$ cat src/rtl/bram_write_arbiter.sv
`default_nettype none
// ============================================================================
//  Module   : bram_write_arbiter
//  Purpose  : Owns write port A of the dual-port frame/data bRAM. Shares the
//             port between two valid/ready requesters with round-robin
//             arbitration, and contains a clear engine that fills addresses
//             0..CLEAR_LAST with a single value.
//  Ports    : clk, rst            - clock, synchronous active-high reset
//             req0_* / req1_*     - requester handshakes (valid/ready/addr/data)
//             clr_start/clr_value - start a clear with the given fill value
//             clr_busy/clr_done   - clear in progress / final-write pulse
//             mem_addra/dina/wea  - registered drive of bRAM port A
//  Revision : 1.0 - initial release
// ============================================================================
module bram_write_arbiter #(
  parameter int ADDR_W     = 19,
  parameter int DATA_W     = 16,
  parameter int CLEAR_LAST = 307199
) (
  input  logic              clk,
  input  logic              rst,
  input  logic              req0_valid,
  output logic              req0_ready,
  input  logic [ADDR_W-1:0] req0_addr,
  input  logic [DATA_W-1:0] req0_data,
  input  logic              req1_valid,
  output logic              req1_ready,
  input  logic [ADDR_W-1:0] req1_addr,
  input  logic [DATA_W-1:0] req1_data,
  input  logic              clr_start,
  input  logic [DATA_W-1:0] clr_value,
  output logic              clr_busy,
  output logic              clr_done,
  output logic [ADDR_W-1:0] mem_addra,
  output logic [DATA_W-1:0] mem_dina,
  output logic              mem_wea
);

  typedef enum logic [0:0] {
    IDLE  = 1'b0,
    CLEAR = 1'b1
  } state_t;

  localparam logic [ADDR_W-1:0] CLR_LAST_A = ADDR_W'(CLEAR_LAST);
  localparam logic [ADDR_W-1:0] ADDR_ONE   = ADDR_W'(1);

  state_t              state;
  logic                last_grant;   // index of the requester granted most recently
  logic [ADDR_W-1:0]   clr_cnt;
  logic [DATA_W-1:0]   clr_fill;
  logic                arb_open;
  logic                grant0;
  logic                grant1;

  // Arbitration is closed during a clear and on the cycle a clear is
  // requested, so a waiting requester is held off rather than racing it.
  assign arb_open = (state == IDLE) && !clr_start;

  // On a tie, the requester that did not win last time goes first.
  assign grant0 = arb_open && req0_valid && (!req1_valid || last_grant);
  assign grant1 = arb_open && req1_valid && (!req0_valid || !last_grant);

  assign req0_ready = grant0;
  assign req1_ready = grant1;

  always_ff @(posedge clk) begin
    if (rst) begin
      state      <= IDLE;
      last_grant <= 1'b1;
      clr_cnt    <= '0;
      clr_fill   <= '0;
      clr_busy   <= 1'b0;
      clr_done   <= 1'b0;
      mem_addra  <= '0;
      mem_dina   <= '0;
      mem_wea    <= 1'b0;
    end else begin
      // Write enable and done are single-cycle unless re-asserted below;
      // address and data deliberately hold their last value.
      mem_wea  <= 1'b0;
      clr_done <= 1'b0;

      case (state)
        IDLE: begin
          if (clr_start) begin
            state    <= CLEAR;
            clr_cnt  <= '0;
            clr_fill <= clr_value;
            clr_busy <= 1'b1;
          end else if (grant0) begin
            mem_addra  <= req0_addr;
            mem_dina   <= req0_data;
            mem_wea    <= 1'b1;
            last_grant <= 1'b0;
          end else if (grant1) begin
            mem_addra  <= req1_addr;
            mem_dina   <= req1_data;
            mem_wea    <= 1'b1;
            last_grant <= 1'b1;
          end
        end

        CLEAR: begin
          // clr_start and clr_value are not looked at here, so a restart
          // request mid-clear has no effect.
          mem_addra <= clr_cnt;
          mem_dina  <= clr_fill;
          mem_wea   <= 1'b1;
          clr_cnt   <= clr_cnt + ADDR_ONE;
          if (clr_cnt == CLR_LAST_A) begin
            state    <= IDLE;
            clr_busy <= 1'b0;
            clr_done <= 1'b1;
          end
        end

        default: begin
          state <= IDLE;
        end
      endcase
    end
  end

endmodule
`default_nettype wire
$ cat config.mk
export PLATFORM = asap7
export DESIGN_NAME = bram_write_arbiter
export DESIGN_NICKNAME = d
export VERILOG_FILES = /design/src/rtl/bram_write_arbiter.sv
export SDC_FILE = /design/constraint.sdc
export NUM_CORES = 1
export LEC_CHECK = 0
export ABC_AREA = 1
export BUFFER_PORTS_ARGS = -buffer_cell BUFx2_ASAP7_75t_R
export CAP_MARGIN = 25
export CORE_UTILIZATION = 40
export CORNER = BC
export DETAILED_ROUTE_END_ITERATION = 12
export GPL_TIMING_DRIVEN = 0
export PLACE_DENSITY = 0.71
export SYNTH_ARGS = -nofsm -noshare
export SYNTH_HDL_FRONTEND = slang
export SYNTH_SLANG_ARGS = --single-unit
$ cat constraint.sdc
# times in ps, capacitances in fF
create_clock -name clk -period 380 [get_ports clk]
set_clock_uncertainty 10 [all_clocks]
set_input_delay 57 -clock clk [delete_from_list [all_inputs] [get_ports clk]]
set_output_delay 57 -clock clk [all_outputs]
set_load 1 [all_outputs]
After elaboration in Yosys (flattened, before gate mapping)
Index checks and enable logic that the tools add are counted.
{"block": "word_totals", "regBits": 75, "input_bits": 91, "out_inout_bits": 40, "word_cells": 57}
{"block": "op_classes", "n_addsub": 1, "eq_ne": 5, "muxes": 23, "bitwise_logic": 2, "n_reduce_logical": 17}
{"cell": "19-bit two-way mux", "count": 4}
{"cell": "19-bit one-hot mux with 2 select lines", "count": 2}
{"cell": "16-bit two-way mux", "count": 3}
{"cell": "16-bit one-hot mux with 2 select lines", "count": 1}
{"cell": "19-bit by 1-bit adder with 19-bit output (second input constant)", "count": 1}
{"cell": "19-bit equality test (second input constant)", "count": 1}
{"cell": "1-bit two-way mux", "count": 10}
{"cell": "1-bit one-hot mux with 2 select lines", "count": 3}
{"cell": "2-bit AND reduction", "count": 3}
{"cell": "1-bit logical AND", "count": 5}
{"cell": "1-bit zero test", "count": 4}
{"cell": "2-bit inequality test (second input constant)", "count": 2}
{"cell": "3-bit inequality test (second input constant)", "count": 1}
{"cell": "3-bit AND reduction", "count": 1}
{"cell": "1-bit logical OR", "count": 2}
{"cell": "2-bit by 1-bit inequality test with 1-bit output (second input constant)", "count": 1}
{"cell": "1-bit inverter", "count": 2}
{"cell": "2-bit nonzero test", "count": 1}
{"cell": "2-bit OR reduction", "count": 1}

Depth between registers and ports, before layout
Gate-level depths: netlist (run 1).
{"block": "depth", "ltp_word": 8, "ltp_mapped": 10}

Worst setup path before layout (run 1)
No wires, ideal clock.
{"block": "synth_path", "path_kind": "reg2out", "startpoint": "register state", "endpoint": "output req1_ready", "t_arrival_ps": 156.2, "required_ps": 313.0, "path_slack_ps": 156.8, "stages_incl_launch_ff": 8, "cell_sequence": "DFFHQNx1 > BUFx3 > INVx3 > NOR2x2 > INVx2 > BUFx3 > BUFx2 > NOR2x1"}
{"block": "synth_between", "elab_chain_len": 4}
{"element": "start, declared", "line": "47", "rtl": "state_t state;"}
{"element": "start signal, assigned", "line": "68", "rtl": "state <= IDLE;"}
{"element": "start signal, assigned", "line": "86", "rtl": "state <= CLEAR;"}
{"element": "start signal, assigned", "line": "111", "rtl": "state <= IDLE;"}
{"element": "1-bit inverter (no source line)"}
{"element": "1-bit logical AND", "line": "57", "rtl": "assign arb_open = (state == IDLE) && !clr_start;"}
{"element": "1-bit logical AND (2 in series)", "line": "61", "rtl": "assign grant1 = arb_open && req1_valid && (!req0_valid || !last_grant);"}
{"element": "end, declared", "line": "27", "rtl": "output logic req1_ready,"}
No other way between the ends.

Worst setup path after layout (run 1)
Same ends and word-level chain as after synthesis.

==> out/metrics.yaml, run 1 <==
status:
  status: "complete, no violations"
yosys:
  synth-main-ff-cell: "DFFHQNx1"
  synthCells: 639
  ys_top_cells_by_area: "DFFHQNx1 (29%), OAI21x1 (18%), NOR2x1 (14%)"
  netlist_area_sq_um: 75.5
  synth_top_area_share_pct: 29.0
  yosysUniqueCellTypes: 23
  yosysTopAreaCell: "DFFHQNx1"
  yosysMostFrequentCell: "NOR2x1"
  syn_nets: 730
  synth_warnings: 1
  synthArstFlopShare_pct: 0
  yosys-top-cells-count: "NOR2x1 (117), OAI21x1 (114), INVx1 (80)"
  ys_seq_area_share_pct: 29.0
  synth-seq-cells: 75
  syn_avg_cell_area_sq_um: 0.118
drt:
  viasPerCell: 6.45
  via_count: 5696
  drcViolationCount: 0
  drt_iter0_markers: 67
  post_drt_wl_per_cell_um: 1.96
  ant_nets: 0
  first_pass_iters: 3
  routed_wl_um: 1730
clocking:
  cts_made_buffers: 9
  cts_max_path_buffers: 2
  cts_max_level: 3
  clock_sinks: 75
  postCtsSetupBuffers: 0
  clk_latency_ps: 47
  clk_pin_slew_worst_paths_ps: 17
  cts_tree: "done"
  ctsResizeCount: 0
  root_buffer: "BUFx4"
  holdBufCountCts: 0
power_and_ir_drop:
  ir_worst_vdd_mv: 2.32
  total_leakage_power_nw: 49.1
  powerDensity_nw_per_um2: 8610
  finalPower_mw: 0.770
die:
  pin_count: 131
  dieHeight_um: 15.7
  num_rows: 50
  die_w_um: 15.7
  start_util_pct: 40.8
  dieArea_sq_um: 248
  core_area_sq_um: 185
timing:
  hold_viol_final: 0
  worst_slew_pin_slew_ps: 75.9
  finalSetupViolations: 0
  relSlewSlack_pct: 76.3
  whs_ps: 21.7
  fmax_mhz: 3240
  drv_slew: 0
  finalSetupTns_ps: 0
  rsz0062_at_grt: "false"
  period_needed_ps: 309
  period_share_pct: 81.3
worst_setup_path:
  timing.rr.end: "mem_dina[12]$_SDFFE_PP0P_"
  crit_required_ps: 313
  startpoint: "state$_SDFF_PP0_"
  reg2reg_from: "last_grant$_SDFFE_PP1P_"
  r2r_setup_slack_ps: 147
  cp-end-kind: "output pin"
  crit_path_end: "req1_ready"
  crit_arrival_ps: 242
  cp_max_fo: 10
  startpoint_type: "register"
  criticalPathCategory: "reg2out"
  rr_worst_depth: 9
global_routing:
  track_usage_pct: 8.72
  grt_first_pass_wirelength_um: 2710
  grt_overflow: 0
  grt_max_degree: 12
  grt_pass1_vias: 5544
placement:
  port-buffer-count: 129
  gp_congestion: 0.574
  dp.cells: 868
  hpwl_um: 1340
  placed_area_sq_um: 87.9
cells_and_area:
  fill_cells: 1027
  antennaDiodeCount: 0
  nNetsFinal: 870
  fin_cells: 883
  drive_gt1_share_pct: 31.7
  fin_area_sq_um: 89.4
  syn2layout_area_growth_pct: 18.3
min_path:
  hold_class: "in2reg"
  holdPathStages: 5
job:
  max_cap_viol_count: 0
-- final cells by class --
cell class | count | area, sq um | share of cell area [%]
Buffer | 45 | 3.46 | 3.87
Clock buffer | 14 | 1.46 | 1.63
Clock inverter | 1 | 0.0729 | 0.0816
Inverter | 84 | 3.75 | 4.19
Multi-Input combinational cell | 435 | 46.5 | 52.0
Sequential cell | 75 | 21.9 | 24.5
Tap cell | 100 | 2.92 | 3.26
Timing Repair Buffer | 129 | 9.40 | 10.5
-- metrics by stage --
| stage | util (%) | setup WS [ps] |
|---|---|---|
| global placement | 47.4 | 108 |
| finish | 48.3 | 70.9 |
| detailed placement | 47.4 | 107 |
| floorplan | - | 157 |
| global route | 48.3 | 59.7 |
| CTS | 48.3 | 70.1 |
-- critical path, cell delays in order (launching register included) --
cell	delay (ps)
DFFHQNx1	35
BUFx3	21
INVx3	18
NOR2x2	14
INVx2	10
BUFx3	24
BUFx2	35
NOR2x1	15
BUFx2	17
-- cells by family (layout without fill, tap and decap cells) --
group | after synthesis | after routing | synth area share (%)
simple gates | 228 | 228 | 30.6
compound gates | 207 | 207 | 30.9
buf+inv | 129 | 273 | 9.53
flops | 75 | 75 | 29.0
-- registers in the layout, indices dropped and copies added, names as in the netlist --
signal	flops
clr_busy	1
last_grant	1
clr_done	1
state	1
mem_addra	19
clr_fill	16
clr_cnt	19
mem_wea	1
mem_dina	16
-- per-layer routing --
layer	track usage, %	share of wire [%]	vias up	wire length, um
M1	-	-	2328	-
M2	19.0	40	2992	689
M3	17.5	47	284	815
M4	3.05	7.6	92	131
M5	2.82	5.3	0	91
M6	0	0	0	0
M7	0	0	-	0
-- cells in the final DEF, fill, tap and decap left out, types with 3 or more instances in the layout --
cell,netlist,layout
INVx2,3,3
NAND2x1,47,47
BUFx2,34,164
OA21x2,35,35
INVx1,80,80
OAI21x1,114,114
AND3x1,4,4
NOR2x1,117,117
BUFx4f,0,4
NAND3x1,40,40
BUFx3,10,10
BUFx4,1,10
AO21x1,10,10
OR2x2,6,6
AND2x2,9,9
DFFHQNx1,75,75
AOI21x1,45,45
-- worst min-delay path by stage --
stage,startpoint,to,slack (ps)
floorplan,clr_cnt[11]$_SDFFE_PP0P_,clr_cnt[11]$_SDFFE_PP0P_,28
global placement,clr_cnt[11]$_SDFFE_PP0P_,clr_cnt[11]$_SDFFE_PP0P_,29
detailed placement,clr_cnt[11]$_SDFFE_PP0P_,clr_cnt[11]$_SDFFE_PP0P_,30
CTS,req1_data[5],mem_dina[5]$_SDFFE_PP0P_,20
global route,req1_data[6],mem_dina[6]$_SDFFE_PP0P_,19
finish,req1_addr[10],mem_addra[10]$_SDFFE_PP0P_,22
-- where the power goes --
group          internal, mW  switching [mW]  leakage (nW)
combinational        0.0986           0.149          35.9
clock                0.0864           0.104          1.13
sequential            0.325         0.00668          12.1
total                 0.510           0.260          49.1
Note: power is estimated with default switching activity, not from simulation.
==> run 2: changes to the inputs <==
ABC_AREA = 0   (was 1)
PLACE_DENSITY = 0.73   (was 0.71)
clock period = 320 ps   (was 380 ps; I/O delays follow)
==> run 2 against run 1 <==
Compared with the run above: wire length down 8.7%; clock-buffer cell count up 2; die area down 18%; sequential power rose by 19%; combinational power decreased by 25%; sequential share of layout area grew 5.0 points; via count fell by 11%; register-to-register slack lost 36 ps; utilization is 3.2 points higher; worst hold slack lost 12 ps; synthesized cell count shrank 31%; critical path type unchanged; largest power group unchanged.
==> out/metrics.yaml, run 2 <==
status:
  status: "complete, no violations"
die:
  dieArea_sq_um: 202
  core_area_sq_um: 144
  start_util_pct: 41.4
  num_rows: 44
  pin_count: 131
  die_w_um: 14.2
  dieHeight_um: 14.2
clocking:
  clk_latency_ps: 47
  cts_max_path_buffers: 2
  postCtsSetupBuffers: 0
  cts_tree: "done"
  holdBufCountCts: 0
  cts_made_buffers: 9
  ctsResizeCount: 0
  cts_max_level: 3
  clock_sinks: 75
  root_buffer: "BUFx4"
  clk_pin_slew_worst_paths_ps: 18
drt:
  first_pass_iters: 4
  drt_iter0_markers: 129
  drcViolationCount: 0
  via_count: 5075
  routed_wl_um: 1580
  viasPerCell: 7.53
  post_drt_wl_per_cell_um: 2.34
  ant_nets: 0
yosys:
  yosysTopAreaCell: "DFFHQNx1"
  yosysUniqueCellTypes: 32
  netlist_area_sq_um: 59.7
  synth-seq-cells: 75
  synth_top_area_share_pct: 36.6
  synth-simple-area-share_pct: 24.8
  yosys-top-cells-count: "DFFHQNx1 (75), INVx1 (55), NAND2x1 (55)"
  synth_compound_area_share_pct: 28.5
  synth_xor_area_share_pct: 0
  synthCells: 440
  synth_warnings: 1
  ys_seq_area_share_pct: 36.6
  synthArstFlopShare_pct: 0
  synth_fa_ha_area_share_pct: 0
  synth_comb_area_leader: "compound AO/OA/AOI/OAI gates"
  syn_nets: 531
  synth-main-ff-cell: "DFFHQNx1"
  ys_top_cells_by_area: "DFFHQNx1 (37%), OA31x2 (13%), NAND2x1 (8.1%)"
  syn_avg_cell_area_sq_um: 0.136
  yosysMostFrequentCell: "DFFHQNx1"
cells_and_area:
  drive_gt1_share_pct: 45.4
  antennaDiodeCount: 0
  nNetsFinal: 672
  reg_top3: "clr_cnt: 19 flops, mem_addra: 19 flops"
  syn2layout_area_growth_pct: 24.5
  layout_commonest_cell: "BUFx2"
  mostFrequentLayoutCells: "BUFx2 (165), DFFHQNx1 (75), INVx1 (55), NAND2x1 (55)"
global_routing:
  track_usage_pct: 9.55
  grt_max_degree: 13
  use_m4_pct: 3.09
  grt_overflow: 0
  m3_usage_pct: 18.3
  top_usage_layer: "M2"
  grt_first_pass_wirelength_um: 2370
  grt_pass1_vias: 4870
  grt.m2_usage_pct: 21.2
worst_setup_path:
  max_stage_delay_ps: 41
  crit_chain: "BUFx3 > AND4x1 > BUFx3 > BUFx4f > BUFx2"
  crit_arrival_ps: 204
  crit_family: "buffers and inverters"
  cp-end-kind: "output pin"
  startpoint_type: "register"
  reg2reg_from: "clr_cnt[3]$_SDFFE_PP0P_"
  startpoint: "state$_SDFF_PP0_"
  critPathMostFrequentCell: "BUFx3"
  r2r_setup_slack_ps: 111
  criticalPathCategory: "reg2out"
  crit_slowest_cell: "DFFHQNx1"
  cp_max_fo: 10
  cp_num_buf_inv: 4
  crit_required_ps: 262
power_and_ir_drop:
  total_leakage_power_nw: 42.7
  powerDensity_nw_per_um2: 12400
  finalPower_mw: 0.918
  ir_worst_vdd_mv: 3.55
timing:
  period_needed_ps: 262
  finalSetupTns_ps: 0
  fmax_mhz: 3820
  relSlewSlack_pct: 85.4
  period_share_pct: 81.8
  worst_slew_pin_slew_ps: 46.9
  hold_viol_final: 0
  finalSetupViolations: 0
  rsz0062_at_grt: "false"
  drv_slew: 0
job:
  max_cap_viol_count: 0
placement:
  port-buffer-count: 130
  gp_congestion: 0.578
  hpwl_um: 1200
min_path:
  hp-start: "clr_value[3]"
  hold_class: "in2reg"
## run 2: cell type report
cell class	count	area [sq um]
Fill cell	729	70.0
Multi-Input combinational cell	265	31.8
Sequential cell	75	21.9
Timing Repair Buffer	130	9.48
Buffer	44	3.56
Clock buffer	16	2.57
Tap cell	88	2.57
Inverter	56	2.46
## run 2: routing by layer
| layer | up-vias | routed length, um |
|---|---|---|
| M1 | 1915 | - |
| M6 | 0 | 0 |
| M7 | - | 0 |
| M2 | 2700 | 575 |
| M4 | 69 | 207 |
| M3 | 391 | 712 |
| M5 | 0 | 83 |
## run 2: worst paths after layout
check                           depth (start not counted)                        to
worst max-delay path                                    5                req0_ready
worst min-delay path                                    2  clr_fill[3]$_SDFFE_PP0P_
worst max register to register                          5  clr_cnt[18]$_SDFFE_PP0P_
worst min register to register                          1     clr_busy$_SDFFE_PP0P_
## run 2: kinds of logic after synthesis
| family | count (synthesis) |
|---|---|
| AND/OR/NAND/NOR | 150 |
| AO/OA/AOI/OAI | 115 |
| buffers and inverters | 100 |
| flip-flops | 75 |
## run 2: stage by stage
| step | cell area, sq um | hold slack [ps] | setup WS, ps | instances | utilization [%] |
|---|---|---|---|---|---|
| 5_1_grt | 74.3 | 7.38 | 50.7 | 674 | 51.5 |
| 6_report | 74.3 | 9.97 | 58.3 | 674 | 51.5 |
| 4_1_cts | 74.3 | 8.78 | 58.0 | 674 | 51.5 |
| 3_5_place_dp | 71.8 | 31.7 | 91.7 | 658 | 49.7 |
| 3_3_place_gp | 71.8 | 31.0 | 92.3 | 658 | 49.7 |
| 2_1_floorplan | 59.7 | 29.2 | 123 | 440 | - |
## run 2: report_power, final
part | total [mW] | switching [mW] | internal (mW) | leakage [nW]
Combinational | 0.186 | 0.0907 | 0.0955 | 28.3
Clock | 0.338 | 0.127 | 0.211 | 2.27
Sequential | 0.394 | 0.0106 | 0.383 | 12.1
==> run 3: changes to the inputs <==
clock period = 260 ps   (was 320 ps; I/O delays follow)
==> run 3 against run 2 <==
Compared with the run above: sequential power rose by 23%; clock power up 23%; worst hold slack got worse by 3.4 ps; non-clock buffer count rose by 15; sequential cell count did not move; critical path type unchanged; highest routed layer unchanged; combinational power increased by 26%; register-to-register slack got worse by 69 ps; wire length is 0.13% lower; largest cell class unchanged; worst setup slack worse by 41 ps; design area up 1.4%.
==> out/metrics.yaml, run 3 (synthesis results as in run 2) <==
drt:
  via_count: 5105
  viasPerCell: 7.41
  post_drt_wl_per_cell_um: 2.29
  first_pass_iters: 4
  routed_wl_um: 1580
  ant_nets: 0
  drcViolationCount: 0
  drt_iter0_markers: 105
placement:
  hpwl_um: 1200
  gp_congestion: 0.578
  dp.cells: 658
  port-buffer-count: 130
clocking:
  clk_pin_slew_worst_paths_ps: 18
  ctsResizeCount: 0
  cts_made_buffers: 9
  root_buffer: "BUFx4"
  clock_sinks: 75
  postCtsSetupBuffers: 0
  cts_max_path_buffers: 2
  cts_tree: "done"
  cts_max_level: 3
  clk_latency_ps: 47
worst_setup_path:
  startpoint: "state$_SDFF_PP0_"
  criticalPathCategory: "reg2out"
  crit_path_end: "req0_ready"
  startpoint_type: "register"
  critPathMostFrequentCell: "BUFx3"
  max_stage_delay_ps: 41
  crit_required_ps: 211
  cp-end-kind: "output pin"
  r2r_setup_slack_ps: 41
  rr_worst_depth: 6
  crit_arrival_ps: 194
  timing.rr.end: "mem_dina[13]$_SDFFE_PP0P_"
  cp_max_fo: 19
  reg2reg_from: "state$_SDFF_PP0_"
  crit_chain: "BUFx3 > AND4x1 > BUFx3 > BUFx2"
  crit_slowest_cell: "DFFHQNx1"
global_routing:
  grt_overflow: 0
  grt_first_pass_wirelength_um: 2370
  grt_pass1_vias: 4889
  grt_max_degree: 13
  track_usage_pct: 9.56
timing:
  rsz0062_at_grt: "false"
  period_needed_ps: 243
  fmax_mhz: 4110
  relSlewSlack_pct: 82.0
  worst_slew_pin_slew_ps: 57.5
  finalSetupViolations: 0
  finalSetupTns_ps: 0
  period_share_pct: 93.5
  hold_viol_final: 0
  drv_slew: 0
die:
  core_area_sq_um: 144
  die_w_um: 14.2
  start_util_pct: 41.4
  dieArea_sq_um: 202
  num_rows: 44
  dieHeight_um: 14.2
  pin_count: 131
job:
  max_cap_viol_count: 0
status:
  status: "complete, no violations"
cells_and_area:
  layout_commonest_cell: "BUFx2"
  fin_cells: 689
  syn2layout_area_growth_pct: 26.2
  nNetsFinal: 687
  mostFrequentLayoutCells: "BUFx2 (181), DFFHQNx1 (75), INVx1 (55), NAND2x1 (55)"
  drive_gt1_share_pct: 46.8
  reg_top3: "clr_cnt: 19 flops, mem_addra: 19 flops"
  antennaDiodeCount: 0
power_and_ir_drop:
  ir_worst_vdd_mv: 4.37
  powerDensity_nw_per_um2: 15000
  total_leakage_power_nw: 43.3
min_path:
  hold_class: "in2reg"
run 3: cell types whose count changed in the layout (fill, tap and decap cells not counted), sizes merged:
cell / delta
BUF: +15
run 3: what timing repair did:
action	4_1_cts	5_1_grt
hold buffers	3	13
hold endpoints to repair	3	13
setup endpoints to repair	0	1
run 3: through the flow:
stage / utilization [%] / hold WS [ps] / total power [mW] / cell area (sq um) / worst slack, ps
finish: 52.2 / 6.55 / 1.13 / 75.4 / 17.0
CTS: 51.7 / 0.0946 / 1.13 / 74.6 / 7.00
floorplan: - / 29.2 / 0.651 / 59.7 / 62.5
detailed placement: 49.7 / 31.7 / 0.729 / 71.8 / 45.3
global route: 52.2 / 4.86 / 1.16 / 75.4 / 8.97
global placement: 49.7 / 31.0 / 0.727 / 71.8 / 45.6
run 3: layout make-up:
cell class,count,area [sq um]
tap,88,2.57
timing repair buffer,146,10.6
multi-input combinational,265,31.8
clock buffer,16,2.57
sequential,75,21.9
buffer,43,3.44
inverter,56,2.46
fill,728,68.9
run 3: power by group:
group	switching, mW	internal [mW]
registers	0.0131	0.472
logic	0.113	0.121
clock network	0.156	0.259
total	0.282	0.852
run 3: per-layer routing:
layer / vias up / global-route usage (%) / wire [um]
M7: - / 0 / 0
M6: 0 / 0 / 0
M5: 0 / 4.08 / 82
M4: 73 / 3.09 / 214
M3: 415 / 18.3 / 706
M2: 2672 / 21.3 / 573
M1: 1945 / - / -
run 3: worst max-delay path: cells and delay by family, from the launching register on:
family,cells,cell delay [ps]
DFF,1,41
and+or+nand+nor,1,24
buffers and inverters,3,79
run 3: worst min path at each step:
stage | slack (ps) | to | start | cells past startpoint
after detailed placement | 32 | clr_busy$_SDFFE_PP0P_ | clr_busy$_SDFFE_PP0P_ | 1
final | 7 | clr_cnt[16]$_SDFFE_PP0P_ | rst | 3
after global placement | 31 | clr_busy$_SDFFE_PP0P_ | clr_busy$_SDFFE_PP0P_ | 1
after floorplan | 29 | clr_busy$_SDFFE_PP0P_ | clr_busy$_SDFFE_PP0P_ | 1
after global routing | 5 | clr_cnt[16]$_SDFFE_PP0P_ | rst | 3
after CTS | 0.09 | clr_fill[5]$_SDFFE_PP0P_ | clr_value[5] | 2
